--- config.mk ---
export PLATFORM = asap7
export DESIGN_NAME = chopper_sequencer
export DESIGN_NICKNAME = d
export VERILOG_FILES = /design/src/rtl/chopper_sequencer.sv
export SDC_FILE = /design/constraint.sdc
export NUM_CORES = 1
export LEC_CHECK = 0
export BUFFER_PORTS_ARGS = -buffer_cell BUFx2_ASAP7_75t_R
export CAP_MARGIN = 10
export CORE_MARGIN = 1
export CORE_UTILIZATION = 35
export CORNER = TC
export DETAILED_ROUTE_END_ITERATION = 8
export PLACE_DENSITY = 0.56
export SYNTH_ARGS = -nofsm -noshare
export SYNTH_HDL_FRONTEND = slang
export SYNTH_SLANG_ARGS = --single-unit
--- constraint.sdc ---
# times in ps, capacitances in fF
create_clock -name clk -period 445 [get_ports clk]
set_clock_uncertainty 20 [all_clocks]
set_input_delay 0 -clock clk [delete_from_list [all_inputs] [get_ports clk]]
set_output_delay 0 -clock clk [all_outputs]
set_load 1 [all_outputs]
--- src/rtl/chopper_sequencer.sv ---
// Fixed-off-time chopper for one coil phase: BLANK -> ON -> OFF cycling with
// a shared down-counter and a sticky fault after repeated short cycles.
module chopper_sequencer #(
  parameter int WIDTH       = 10,
  parameter int FAULT_LIMIT = 4
) (
  input  logic             clk,
  input  logic             resetn,
  input  logic             enable,
  input  logic [WIDTH-1:0] blank_time,
  input  logic [WIDTH-1:0] off_time,
  input  logic             overcurrent,
  input  logic             fault_clear,
  output logic             phase_on,
  output logic             blanking,
  output logic             off_start,
  output logic             fault,
  output logic [WIDTH-1:0] timer
);

  typedef enum logic [1:0] {S_IDLE, S_BLANK, S_ON, S_OFF} state_t;

  localparam logic [2:0] LIMIT = 3'(FAULT_LIMIT);

  state_t           state_reg;
  logic [WIDTH-1:0] count_reg;
  logic [2:0]       short_reg;
  logic             first_on_reg;
  logic             off_start_reg;
  logic             fault_reg;

  logic [2:0] short_inc;
  logic       short_hit;

  assign short_inc = short_reg + 3'd1;
  // The short cycle that reaches the limit trips the fault instead of entering OFF.
  assign short_hit = enable && (state_reg == S_ON) && overcurrent &&
                     first_on_reg && (short_inc == LIMIT);

  always_ff @(posedge clk or negedge resetn) begin
    if (!resetn) begin
      state_reg     <= S_IDLE;
      count_reg     <= '0;
      short_reg     <= '0;
      first_on_reg  <= 1'b0;
      off_start_reg <= 1'b0;
      fault_reg     <= 1'b0;
    end else begin
      off_start_reg <= 1'b0;
      first_on_reg  <= 1'b0;
      if (!enable) begin
        state_reg <= S_IDLE;
        count_reg <= '0;
        short_reg <= '0;
      end else begin
        case (state_reg)
          S_IDLE: begin
            if (!fault_reg) begin
              state_reg <= S_BLANK;
              count_reg <= blank_time;
            end
          end
          S_BLANK: begin
            if (count_reg != '0) begin
              count_reg <= count_reg - 1'b1;
            end else begin
              state_reg    <= S_ON;
              first_on_reg <= 1'b1;
            end
          end
          S_ON: begin
            if (overcurrent) begin
              short_reg <= first_on_reg ? short_inc : 3'd0;
              if (short_hit) begin
                fault_reg <= 1'b1;
                state_reg <= S_IDLE;
              end else begin
                state_reg     <= S_OFF;
                count_reg     <= off_time;
                off_start_reg <= 1'b1;
              end
            end else begin
              first_on_reg <= 1'b0;
            end
          end
          S_OFF: begin
            if (count_reg != '0) begin
              count_reg <= count_reg - 1'b1;
            end else begin
              state_reg <= S_BLANK;
              count_reg <= blank_time;
            end
          end
          default: begin
            state_reg <= S_IDLE;
            count_reg <= '0;
          end
        endcase
      end
      // A clear coinciding with a new fault loses, so the fault is never missed.
      if (fault_clear && !short_hit) begin
        fault_reg <= 1'b0;
        short_reg <= '0;
      end
    end
  end

  assign phase_on  = (state_reg == S_BLANK) || (state_reg == S_ON);
  assign blanking  = (state_reg == S_BLANK);
  assign off_start = off_start_reg;
  assign fault     = fault_reg;
  assign timer     = count_reg;

endmodule

Word-level counts from Yosys, hierarchy flattened
Index checks and enable logic that the tools add are counted.
{"block": "word_totals", "register_bits": 18, "inputBits": 25, "out_inout_bits": 14, "word_cells": 68}
{"block": "classes", "n_addsub": 2, "n_eq_ne": 12, "muxes": 31, "n_reduce_logical": 17}
{"op": "two-way mux 10 bit", "count": 6}
{"op": "one-hot mux 10 bit (4 select lines)", "count": 1}
{"op": "two-way mux 3 bit", "count": 5}
{"op": "!= test 3 bit, second input constant", "count": 5}
{"op": "two-way mux 1 bit", "count": 12}
{"op": "two-way mux 2 bit", "count": 6}
{"op": "AND reduction 4 bit", "count": 3}
{"op": "nonzero test 10 bit", "count": 1}
{"op": "subtractor 10 x 1 -> 10 bit, second input constant", "count": 1}
{"op": "one-hot mux 2 bit (4 select lines)", "count": 1}
{"op": "nonzero test 2 bit", "count": 4}
{"op": "!= test 3 x 1 -> 1 bit, second input constant", "count": 2}
{"op": "logical AND 1 bit", "count": 5}
{"op": "== test 2 bit, second input constant", "count": 2}
{"op": "adder 3 x 1 -> 3 bit, second input constant", "count": 1}
{"op": "== test 3 bit, second input constant", "count": 1}
{"op": "!= test 3 x 2 -> 1 bit, second input constant", "count": 1}
{"op": "== test 2 x 1 -> 1 bit, second input constant", "count": 1}
{"op": "logical NOT 2 bit", "count": 1}
{"op": "AND reduction 2 bit", "count": 1}
{"op": "logical NOT 1 bit", "count": 1}
{"op": "logical OR 1 bit", "count": 1}

Longest topological paths before layout
Gate-level depths: netlist of run 1.
{"block": "depth", "depth_word": 10, "depth_mapped": 6, "depth_no_buf": 5}

Worst setup path before layout of run 1
No wires, ideal clock.
{"block": "synth_timing", "path_kind": "flip-flop to flip-flop", "start": "reg state_reg[1]", "end": "reg count_reg[0] (netlist: timer[0])", "setup_time_ps": 22.6, "arrival_ps": 250.6, "required_ps": 402.4, "slack_ps": 151.8, "path_stages_with_launch": 6, "path_buffers": 0, "synth_period_minus_slack_ps": 293.2, "cell_sequence": "DFFASRHQNx1 > INVx1 > AND4x2 > AOI211x1 > NOR2x1 > AO32x1"}
{"block": "synth_via", "elab_chain_len": 7, "elab_cells_between_ends": 15, "classes_between": "7 x eq/ne; 2 x mux; 6 x reduce/logical"}
{"element": "start, declared", "line_no": "25", "source": "state_t state_reg;"}
{"element": "start signal, assigned", "line_no": "42", "source": "state_reg <= S_IDLE;"}
{"element": "start signal, assigned", "line_no": "52", "source": "state_reg <= S_IDLE;"}
{"element": "start signal, assigned", "line_no": "59", "source": "state_reg <= S_BLANK;"}
{"element": "== test 2 bit", "line_no": "37, 56"}
{"element": "logical AND 1 bit (3 in a row)", "line_no": "37", "source": "assign short_hit = enable && (state_reg == S_ON) && overcurrent &&"}
{"element": "logical AND 1 bit", "line_no": "38", "source": "first_on_reg && (short_inc == LIMIT);"}
{"element": "!= test 3 bit (no source line)"}
{"element": "AND reduction 4 bit (no source line)"}
{"element": "end signal, assigned", "line_no": "60", "source": "count_reg <= blank_time;"}
{"element": "end signal, assigned", "line_no": "65", "source": "count_reg <= count_reg - 1'b1;"}
{"element": "end signal, assigned", "line_no": "79", "source": "count_reg <= off_time;"}
{"element": "end, declared", "line_no": "26", "source": "logic [WIDTH-1:0] count_reg;"}
Several ways; a longest one is shown, not always the timed one.
A chain may end at the register's enable or synchronous reset.

Worst setup path after layout of run 1
{"block": "layout_timing", "start": "reg count_reg[0] (netlist: timer[0])", "end": "reg count_reg[6] (netlist: timer[6])"}
{"block": "layout_via", "elab_chain_len": 4, "elab_cells_between_ends": 8, "classes_between": "1 x add/sub; 1 x eq/ne; 4 x mux; 2 x reduce/logical"}
{"element": "subtractor 10 x 1 -> 10 bit / nonzero test 10 bit (equally long branches)"}
{"element": "two-way mux 10 bit, on equally long branches", "line_no": "87, 64"}
{"element": "one-hot mux 10 bit (4 select lines)", "line_no": "56", "source": "case (state_reg)"}
{"element": "two-way mux 10 bit", "line_no": "51", "source": "if (!enable) begin"}
Several ways; a longest one is shown, not always the timed one. The select of a mux whose other input is x is not followed.

==> impl_metrics.json, run 1 <==
{
  "synthArstFlopShare_pct": 100,
  "clkTransAtPathRegs_ps": 32,
  "end_kind": "register",
  "p_leak_nw": 20.6,
  "synth_comb_area_leader": "simple AND/OR/NAND/NOR gates",
  "synth_xor_xnor_area_share_pct": 4.80,
  "outcome": "finished, final reports clean",
  "cpPeakStageDelay_ps": 84,
  "fin_crit_ps": 334,
  "crit_cells": 6,
  "wirelength_microns": 547,
  "clock-sinks": 18,
  "slowest_stage": "DFFASRHQNx1",
  "drtIter0Drc": 45,
  "grt.overflow.total": 0,
  "cts_tree": "done",
  "area_growth_syn_to_layout_pct": 42.8,
  "crit_buf_inv": 1,
  "routed_via_density": 6.34,
  "ioPinCount": 39,
  "synth_cells": 153,
  "die_area_sq_um": 91.5,
  "cp_data_required_time_ps": 457,
  "syn_avg_cell_area_sq_um": 0.131,
  "ir_drop_v": 0.00175,
  "final_layout_size_suffix_gt1_share_pct": 51.8,
  "wl_per_cell_microns": 1.77,
  "max-cap-violations": 0,
  "hpwl_microns": 387,
  "setup_viol_count_final": 0,
  "insertion_delay_ps": 46,
  "ant_nets": 0,
  "min_from": "fault_clear",
  "hold_path_depth": 6,
  "critical_path_class": "register to register",
  "final_nets": 281,
  "ctsRootBufferMaster": "BUFx2",
  "setup_tns_ps": 0,
  "die_y_microns": 9.57,
  "path_cells": "AND4x2, AND5x2, AOI211x1, NOR2x1, AO32x1, BUFx2",
  "grt_max_degree": 22,
  "timing.rr.start": "timer[0]$_DFFE_PN0P_",
  "tightest_slew_ps": 86.3,
  "via_count": 1958,
  "drv_slew": 0,
  "post_cts_resized": 0,
  "synth_cell_type_count": 31,
  "slew_headroom_pct": 73.0,
  "hold_viol_final": 0,
  "rsz0062_at_grt": "no",
  "antenna_cells": 0,
  "critPathMaxFanout": 10,
  "ys_ff_latch": 18,
  "start_util_pct": 36.6,
  "cp-start-kind": "register",
  "fp.coreArea_sq_um": 54.7,
  "drcViolationCount": 0,
  "final.period_utilization_pct": 75.0,
  "gp_congestion": 0.521,
  "cp.arrival_ps": 346,
  "cp-startpoint": "timer[0]$_DFFE_PN0P_",
  "multiInputGateArea_sq_um": 11.9,
  "final_cell_mix": "BUFx2 (86), INVx1 (21), DFFASRHQNx1 (18), TIEHIx1 (18), AND2x2 (13)",
  "synthSimpleGateAreaFrac_pct": 28.4,
  "final_common_cell": "BUFx2",
  "power_density_nw_per_um2": 7340,
  "yosys.area_share.adder_pct": 0,
  "nFillCells": 316,
  "rows": 27,
  "track_usage_pct": 7.58,
  "portBuffers": 38,
  "netlist_area_sq_um": 20.0,
  "synth-compound-area-share_pct": 26.2,
  "firstDrtPassIters": 4,
  "cpLargestDelayFamily": "simple AND/OR/NAND/NOR gates",
  "dieWidth_microns": 9.57,
  "largest_register_ffs": 10,
  "grt_pass1_vias": 1848,
  "yosysWarnings": 1,
  "clock.fmax_ghz": 3.00,
  "synth_flop_cell": "DFFASRHQNx1",
  "clockBufferDepth": 2,
  "ff_latch_area_sq_um": 6.82,
  "grt_pass1_wl_microns": 860,
  "cts_setup_buffers": 0,
  "cts_buffers": 3,
  "ys_seq_area_share_pct": 34.0,
  "utilization_pct": 52.3,
  "hold_path.class": "input pin to register",
  "reg2reg_depth": 6,
  "h-tree-depth": 1
}
-- stage by stage --
| step | setup slack [ps] | instance area (sq um) | std cells | hold slack, ps | power (mW) |
|---|---|---|---|---|---|
| final | 111 | 28.6 | 309 | 4.15 | 0.210 |
| after global routing | 96.3 | 28.6 | 309 | 2.28 | 0.219 |
| after CTS | 112 | 28.6 | 309 | 2.51 | 0.210 |
| after detailed placement | 129 | 24.9 | 260 | -5.12 | 0.168 |
| after global placement | 138 | 24.9 | 260 | -5.20 | 0.167 |
| after floorplan | 152 | 20.8 | 170 | -41.2 | 0.144 |
-- metal layers --
layer,GRT usage [%],wire [microns],vias to the layer above
M1,-,-,740
M2,16.4,198,1054
M3,16.2,274,141
M4,1.79,57,23
M5,2.21,16,0
M6,0,0,0
M7,0,0,-
-- cells in the mapped netlist, types with 3 or more instances --
master / count / area (sq um)
AND2x2: 13 / 1.14
AND3x1: 11 / 0.962
AND4x2: 3 / 0.350
AO21x1: 8 / 0.700
AO22x2: 3 / 0.437
AO32x1: 9 / 1.05
AOI21x1: 3 / 0.350
BUFx2: 3 / 0.219
DFFASRHQNx1: 18 / 6.82
INVx1: 21 / 0.919
NAND2x1: 8 / 0.700
NOR2x1: 5 / 0.437
OA21x2: 5 / 0.510
OA22x2: 4 / 0.583
OR2x2: 5 / 0.437
OR3x1: 9 / 0.787
XNOR2x2: 6 / 0.962
-- power by group --
group	internal [mW]	switching, mW	leakage, nW	total, mW
sequential	0.0447	0.0111	2.76	0.0559
combinational	0.0691	0.0550	17.4	0.124
clock	0.0145	0.0157	0.443	0.0302
-- what timing repair did --
item,4_1_cts,5_1_grt
endpoints found under the hold margin,36,0
endpoints found under the setup margin,0,0
hold buffers,45,0
-- logic make-up after synthesis --
| family | Yosys count |
|---|---|
| compound gates | 43 |
| xor+xnor | 6 |
| buf+inv | 25 |
| flops | 18 |
| other cells | 1 |
| simple gates | 60 |
-- final timing paths --
kind | to | slack (ps)
min reg2reg | short_reg[2]$_DFFE_PN0P_ | 49
max in group asynchronous | state_reg[1]$_DFFE_PN0P_ | 362
max | timer[6]$_DFFE_PN0P_ | 111
min | fault$_DFFE_PN0P_ | 4
max reg2reg | timer[6]$_DFFE_PN0P_ | 111
min in group asynchronous | timer[4]$_DFFE_PN0P_ | 15
-- cell type report --
| type | count | area share, % |
|---|---|---|
| timing repair buffer | 85 | 21.8 |
| tie | 18 | 2.75 |
| sequential | 18 | 23.8 |
| inverter | 21 | 3.21 |
| multi-input combinational | 109 | 41.6 |
| tap | 54 | 5.50 |
| clock buffer | 4 | 1.38 |
-- worst register-to-register path, stage delays in order (launching register included) --
cell and delay [ps]:
DFFASRHQNx1 84, AND4x2 53, AND5x2 45, AOI211x1 16, NOR2x1 43, AO32x1 39, BUFx2 20
No activity file was read; power rests on OpenSTA's default activity.
==> run 2: changes to the inputs <==
PLACE_DENSITY = 0.58   (was 0.56)
clock period = 280 ps   (was 445 ps; I/O delays follow)
==> run 2 against run 1 <==
  * The run now ends with setup timing unresolved
  * Hold slack gained 2.0 ps
  * Global-route usage fell by 0.067 points
  * Die area is the same
  * Cell count rose by 10%
  * First-iteration DRC count is 42% lower
  * Core utilization up 6.5 points
==> impl_metrics.json, run 2 (synthesized netlist as in run 1, its figures left out) <==
{
  "ant_nets": 0,
  "drv_slew": 0,
  "final_nets": 312,
  "hold_path_depth": 5,
  "r2r-end": "timer[6]$_DFFE_PN0P_",
  "fin_ws_ps": -10.7,
  "outcome": "finished with violations",
  "area_growth_syn_to_layout_pct": 60.6,
  "insertion_delay_ps": 47,
  "grt.overflow.total": 0,
  "portBuffers": 38,
  "critPathMaxFanout": 5,
  "wirelength_microns": 556,
  "fp.coreArea_sq_um": 54.7,
  "drcViolationCount": 0,
  "ioPinCount": 39,
  "comb_power_share_pct": 66.4,
  "power_density_nw_per_um2": 11900,
  "cp_data_required_time_ps": 302,
  "cts_tree": "done",
  "slowest_stage": "DFFASRHQNx1",
  "clockBufferDepth": 2,
  "cpPeakStageDelay_ps": 72,
  "cpLargestDelayFamily": "simple AND/OR/NAND/NOR gates",
  "cp-start-kind": "register",
  "final_layout_size_suffix_gt1_share_pct": 59.1,
  "firstDrtPassIters": 3,
  "critical_path_class": "register to register",
  "fin_crit_ps": 291,
  "hold_viol_final": 0,
  "end_kind": "register",
  "power_mw": 0.384,
  "tightest_slew_ps": 83.2,
  "start_util_pct": 36.6,
  "via_count": 2033,
  "min_from": "enable",
  "die_area_sq_um": 91.5,
  "timing.rr.start": "timer[3]$_DFFE_PN0P_",
  "pwr-share-clk_pct": 12.4,
  "final_common_cell": "BUFx2",
  "p_leak_nw": 26.1,
  "rows": 27,
  "grt_pass1_vias": 1969,
  "reg2reg_depth": 7,
  "cts_buffers": 3,
  "hpwl_microns": 403,
  "clkTransAtPathRegs_ps": 34,
  "largest_register_ffs": 10,
  "grt_pass1_wl_microns": 868,
  "path_cells": "AND4x2, BUFx3, NAND3x2, BUFx3, OR4x1, OA21x2, AO32x1",
  "ir_drop_v": 0.00263,
  "clock-sinks": 18,
  "ctsRootBufferMaster": "BUFx2",
  "slew_headroom_pct": 74.0,
  "antenna_cells": 0,
  "track_usage_pct": 7.52,
  "reg2reg_slack_ps": -11,
  "internal_power_mw": 0.239,
  "grt_max_degree": 19,
  "clock.fmax_ghz": 3.44,
  "dp_slack_ps": -19.4,
  "die_y_microns": 9.57,
  "hold_path.class": "input pin to register",
  "crit_buf_inv": 2,
  "dieWidth_microns": 9.57,
  "gp_congestion": 0.492,
  "setup_viol_count_final": 11,
  "cp.arrival_ps": 313,
  "p_sw_mw": 0.145,
  "violations": "setup timing",
  "drtIter0Drc": 26,
  "routed_via_density": 5.98,
  "final.period_utilization_pct": 104,
  "final_cell_mix": "BUFx2 (87), BUFx3 (27), INVx1 (19)",
  "p_seq_share_pct": 21.2,
  "hold_path_end": "state_reg[1]$_DFFE_PN0P_",
  "crit_path_frequent_cell": "BUFx3",
  "rsz0062_at_grt": "yes",
  "nFillCells": 290,
  "h-tree-depth": 1,
  "wl_per_cell_microns": 1.64,
  "switching_share_pct": 37.8,
  "max-cap-violations": 0
}
==> run 2: cell types whose count changed in the layout (fill, tap and decap cells not counted), sizes merged <==
cell and delta:
BUF +30, NOR2 +1
==> run 2: power groups by stage <==
| stage | sequential, mW | combinational (mW) | clock (mW) |
|---|---|---|---|
| floorplan | 0.0884 | 0.141 | 0 |
| CTS | 0.0810 | 0.231 | 0.0484 |
| finish | 0.0814 | 0.255 | 0.0477 |
| detailed placement | 0.0840 | 0.212 | 0 |
| global route | 0.0820 | 0.265 | 0.0511 |
| global placement | 0.0841 | 0.210 | 0 |
==> run 2: layout make-up <==
| cell class | instances | area, sq um | area share (%) |
|---|---|---|---|
| inverter | 21 | 0.948 | 2.94 |
| multi-input combinational | 110 | 12.6 | 39.1 |
| sequential | 18 | 6.82 | 21.2 |
| clock buffer | 4 | 0.394 | 1.22 |
| timing repair buffer | 115 | 9.07 | 28.2 |
| tie | 18 | 0.787 | 2.45 |
| tap | 54 | 1.57 | 4.89 |
==> run 2: worst max path at each step <==
stage                              start              endpoint  slack, ps  cells after the start
detailed placement  timer[5]$_DFFE_PN0P_  timer[0]$_DFFE_PN0P_        -19                      5
finish              timer[3]$_DFFE_PN0P_  timer[6]$_DFFE_PN0P_        -11                      7
global placement    timer[2]$_DFFE_PN0P_  timer[6]$_DFFE_PN0P_        -14                      5
CTS                 timer[1]$_DFFE_PN0P_  timer[6]$_DFFE_PN0P_         -8                      6
floorplan           timer[2]$_DFFE_PN0P_  timer[2]$_DFFE_PN0P_        0.3                      6
global route        timer[3]$_DFFE_PN0P_  timer[6]$_DFFE_PN0P_        -17                      7
==> run 2: through the flow <==
stage	instances	util (%)	TNS, ps	hold slack (ps)	area (sq um)
5_1_grt	340	58.8	-133	3.66	32.2
2_1_floorplan	170	-	0	-41.2	20.8
6_report	340	58.8	-73.6	6.13	32.2
3_3_place_gp	278	48.8	-129	-5.62	26.7
4_1_cts	328	56.1	-26.7	0.545	30.7
3_5_place_dp	278	48.8	-174	-5.97	26.7
==> run 2: worst reg2reg max path: stages (launching register included) <==
cell and delay [ps]:
DFFASRHQNx1 72, AND4x2 47, BUFx3 25, NAND3x2 14, BUFx3 23, OR4x1 37
OA21x2 18, AO32x1 29
==> run 2: repair_timing <==
item                       CTS  global route
gates resized for setup      3             7
hold endpoints to repair    36             2
setup buffers                2             9
gates cloned                 0             1
pin swaps                    5            12
setup endpoints to repair   10            10
hold buffers                44             2
==> run 2: routing by layer <==
metal  global-route usage (%)  share of wire, %  wire length, microns  vias up
M1                          -                 -                     -      803
M2                       14.9                35                   197     1090
M3                       16.6                51                   284      120
M4                       2.89               9.7                    54       20
M5                       1.92               3.2                    18        0
M6                          0                 0                     0        0
M7                          0                 0                     0        -
==> run 3: changes to the inputs <==
ABC_AREA = 1   (was unset)
PLACE_DENSITY = 0.57   (was 0.58)
SKIP_LAST_GASP = 1   (was unset)
==> run 3 against run 2 <==
  * The run ends with hold timing, setup timing unresolved
  * Sequential share of layout area down 1.8 points
  * Hold slack got worse by 6.2 ps
  * Final area rose by 9.1%
  * Highest routed layer unchanged
==> impl_metrics.json, run 3 <==
{
  "p_seq_share_pct": 20.6,
  "violations": "hold timing, setup timing",
  "dieWidth_microns": 10.1,
  "critical_path_class": "register to register",
  "cp_data_required_time_ps": 290,
  "via_count": 2029,
  "hold_viol_final": 2,
  "fp.coreArea_sq_um": 62.6,
  "stdcell_count": 380,
  "grt_pass1_vias": 2095,
  "setup_tns_ps": -79.5,
  "firstDrtPassIters": 2,
  "m3_length_microns": 271,
  "wl_per_cell_microns": 1.38,
  "wirelength_microns": 525,
  "tightest_slew_ps": 89.8,
  "final_nets": 348,
  "power_mw": 0.417,
  "ir_drop_v": 0.00255,
  "gp_congestion": 0.501,
  "drtIter0Drc": 22,
  "drv_slew": 0,
  "clockBufferDepth": 2,
  "cpPeakStageDelay_ps": 82,
  "ys_top_cells_by_area": "DFFASRHQNx1 (30%), OAI21x1 (11%), NAND2x1 (10%)",
  "netlist_area_sq_um": 22.7,
  "insertion_delay_ps": 46,
  "rows": 29,
  "synthArstFlopShare_pct": 100,
  "fin_ws_ps": -9.86,
  "grt_pass1_wl_microns": 880,
  "die_y_microns": 10.1,
  "area_growth_syn_to_layout_pct": 54.7,
  "final_cell_mix": "BUFx2 (96), INVx1 (31), BUFx3 (28)",
  "internal_power_mw": 0.232,
  "cp-start-kind": "register",
  "p_sw_mw": 0.185,
  "ys_seq_area_share_pct": 30.0,
  "synth_flop_cell": "DFFASRHQNx1",
  "synth_cell_type_count": 29,
  "grt.overflow.total": 0,
  "final.period_utilization_pct": 104,
  "setup_viol_count_final": 9,
  "yosysWarnings": 1,
  "clkTransAtPathRegs_ps": 33,
  "crit_path_frequent_cell": "OAI21x1",
  "ioPinCount": 39,
  "ys_ff_latch": 18,
  "switching_share_pct": 44.4,
  "portBuffers": 38,
  "final_layout_size_suffix_gt1_share_pct": 51.9,
  "timing.rr.start": "state_reg[1]$_DFFE_PN0P_",
  "drcViolationCount": 0,
  "ctsRootBufferMaster": "BUFx2",
  "synth.top_cell.area_share_pct": 30.0,
  "slowest_stage": "DFFASRHQNx1",
  "routed_via_density": 5.34,
  "track_usage_pct": 6.77,
  "clock-sinks": 18,
  "synth_largest_area_cell": "DFFASRHQNx1",
  "p_leak_nw": 27.7,
  "die_area_sq_um": 101,
  "wl_m4_microns": 35,
  "clock.fmax_ghz": 3.45,
  "cts_buffers": 3,
  "slew_headroom_pct": 71.9,
  "synth_commonest_cells": "INVx1 (31), NAND2x1 (26), OAI21x1 (22)",
  "cp.arrival_ps": 300,
  "ant_nets": 0,
  "fin_crit_ps": 290,
  "h-tree-depth": 1,
  "largest_register_ffs": 10,
  "hold_path.class": "input pin to asynchronous set/reset pin",
  "yosysMostFrequentCell": "INVx1",
  "final_common_cell": "BUFx2",
  "antenna_cells": 0,
  "synth_cells": 178,
  "power_density_nw_per_um2": 11900,
  "syn_avg_cell_area_sq_um": 0.128,
  "pwr-share-clk_pct": 11.6,
  "dp.cells": 315,
  "max-cap-violations": 0,
  "end_kind": "register",
  "grt_max_degree": 19,
  "path_cells": "INVx5, AND3x4, NAND2x2, OAI21x1, NOR2x2, INVx2, NAND2x1, OAI21x1",
  "outcome": "finished with violations",
  "cts_tree": "done",
  "rsz0062_at_grt": "yes",
  "critPathMaxFanout": 4,
  "wl_m2_microns": 199,
  "fin_hold_ws_ps": -0.106,
  "comb_power_share_pct": 67.8,
  "start_util_pct": 36.3,
  "cp-startpoint": "state_reg[1]$_DFFE_PN0P_",
  "hpwl_microns": 388
}
## run 3: cell count changes after synthesis, sizes merged, moves of 5 or more
cell   change
NOR2      +21
XOR2       +5
OAI21     +20
NAND2     +26
AND3       -8
AND2      -10
AO32       -9
XNOR2      -6
INV       +12
OR3        -7
## run 3: layout make-up
class | count | area, sq um
Clock buffer | 4 | 0.394
Fill cell | 374 | 27.4
Inverter | 33 | 1.56
Multi-Input combinational cell | 123 | 14.0
Sequential cell | 18 | 6.82
Tap cell | 58 | 1.69
Tie cell | 18 | 0.787
Timing Repair Buffer | 125 | 9.81
Timing Repair inverter | 1 | 0.0583
## run 3: power by group through the flow
stage	clock network, mW	logic (mW)	registers (mW)
detailed placement	0	0.256	0.0877
finish	0.0485	0.282	0.0857
global placement	0	0.257	0.0876
global route	0.0511	0.295	0.0866
CTS	0.0489	0.281	0.0860
floorplan	0	0.183	0.0906
## run 3: logic make-up (layout without fill, tap and decap cells)
family | Yosys count | in the layout | synth area share [%]
AND/OR/NAND/NOR | 74 | 74 | 35.1
flip-flops | 18 | 18 | 30.0
other | 1 | 18 | 0.193
AO/OA/AOI/OAI | 44 | 44 | 22.8
XOR/XNOR | 5 | 5 | 3.53
buffers and inverters | 36 | 163 | 8.34
## run 3: per-stage QoR
stage | utilization (%) | setup slack [ps] | instance area, sq um | hold WS [ps]
5_1_grt | 56.2 | -19.3 | 35.1 | 0.502
3_5_place_dp | 47.9 | -16.6 | 30.0 | -4.52
4_1_cts | 55.8 | -10.9 | 34.9 | 0.129
2_1_floorplan | - | -0.775 | 23.5 | -41.2
3_3_place_gp | 47.9 | -11.1 | 30.0 | -4.67
6_report | 56.2 | -9.86 | 35.1 | -0.106
## run 3: layer usage
metal	global-route usage, %	part of all wire [%]	vias to the layer above
M4	2.11	6.7	19
M5	1.78	3.4	0
M1	-	-	826
M3	14.8	52	78
M7	0	0	-
M6	0	0	0
M2	14.0	38	1106
## run 3: worst max-delay path, delay by kind of cell, from the launching register on
kind | cells | cell delay, ps
compound gates | 2 | 37
buf+inv | 2 | 44
flops | 1 | 82
simple gates | 4 | 88
## run 3: timing repair
item,CTS,global route
resized for setup,2,0
setup endpoints to repair,11,12
hold buffers,55,0
pin swaps,5,4
hold endpoints to repair,36,0
setup buffers,3,2
gates cloned,0,1
## run 3: final timing paths
kind	end	slack, ps	depth (start not counted)
worst min-delay path	timer[7]$_DFFE_PN0P_	-0.1	5
worst min register to register	short_reg[2]$_DFFE_PN0P_	36	1
min in group clk	timer[6]$_DFFE_PN0P_	1	7
max in group asynchronous	short_reg[2]$_DFFE_PN0P_	215	5
worst max register to register	timer[0]$_DFFE_PN0P_	-10	8
worst max-delay path	timer[0]$_DFFE_PN0P_	-10	8
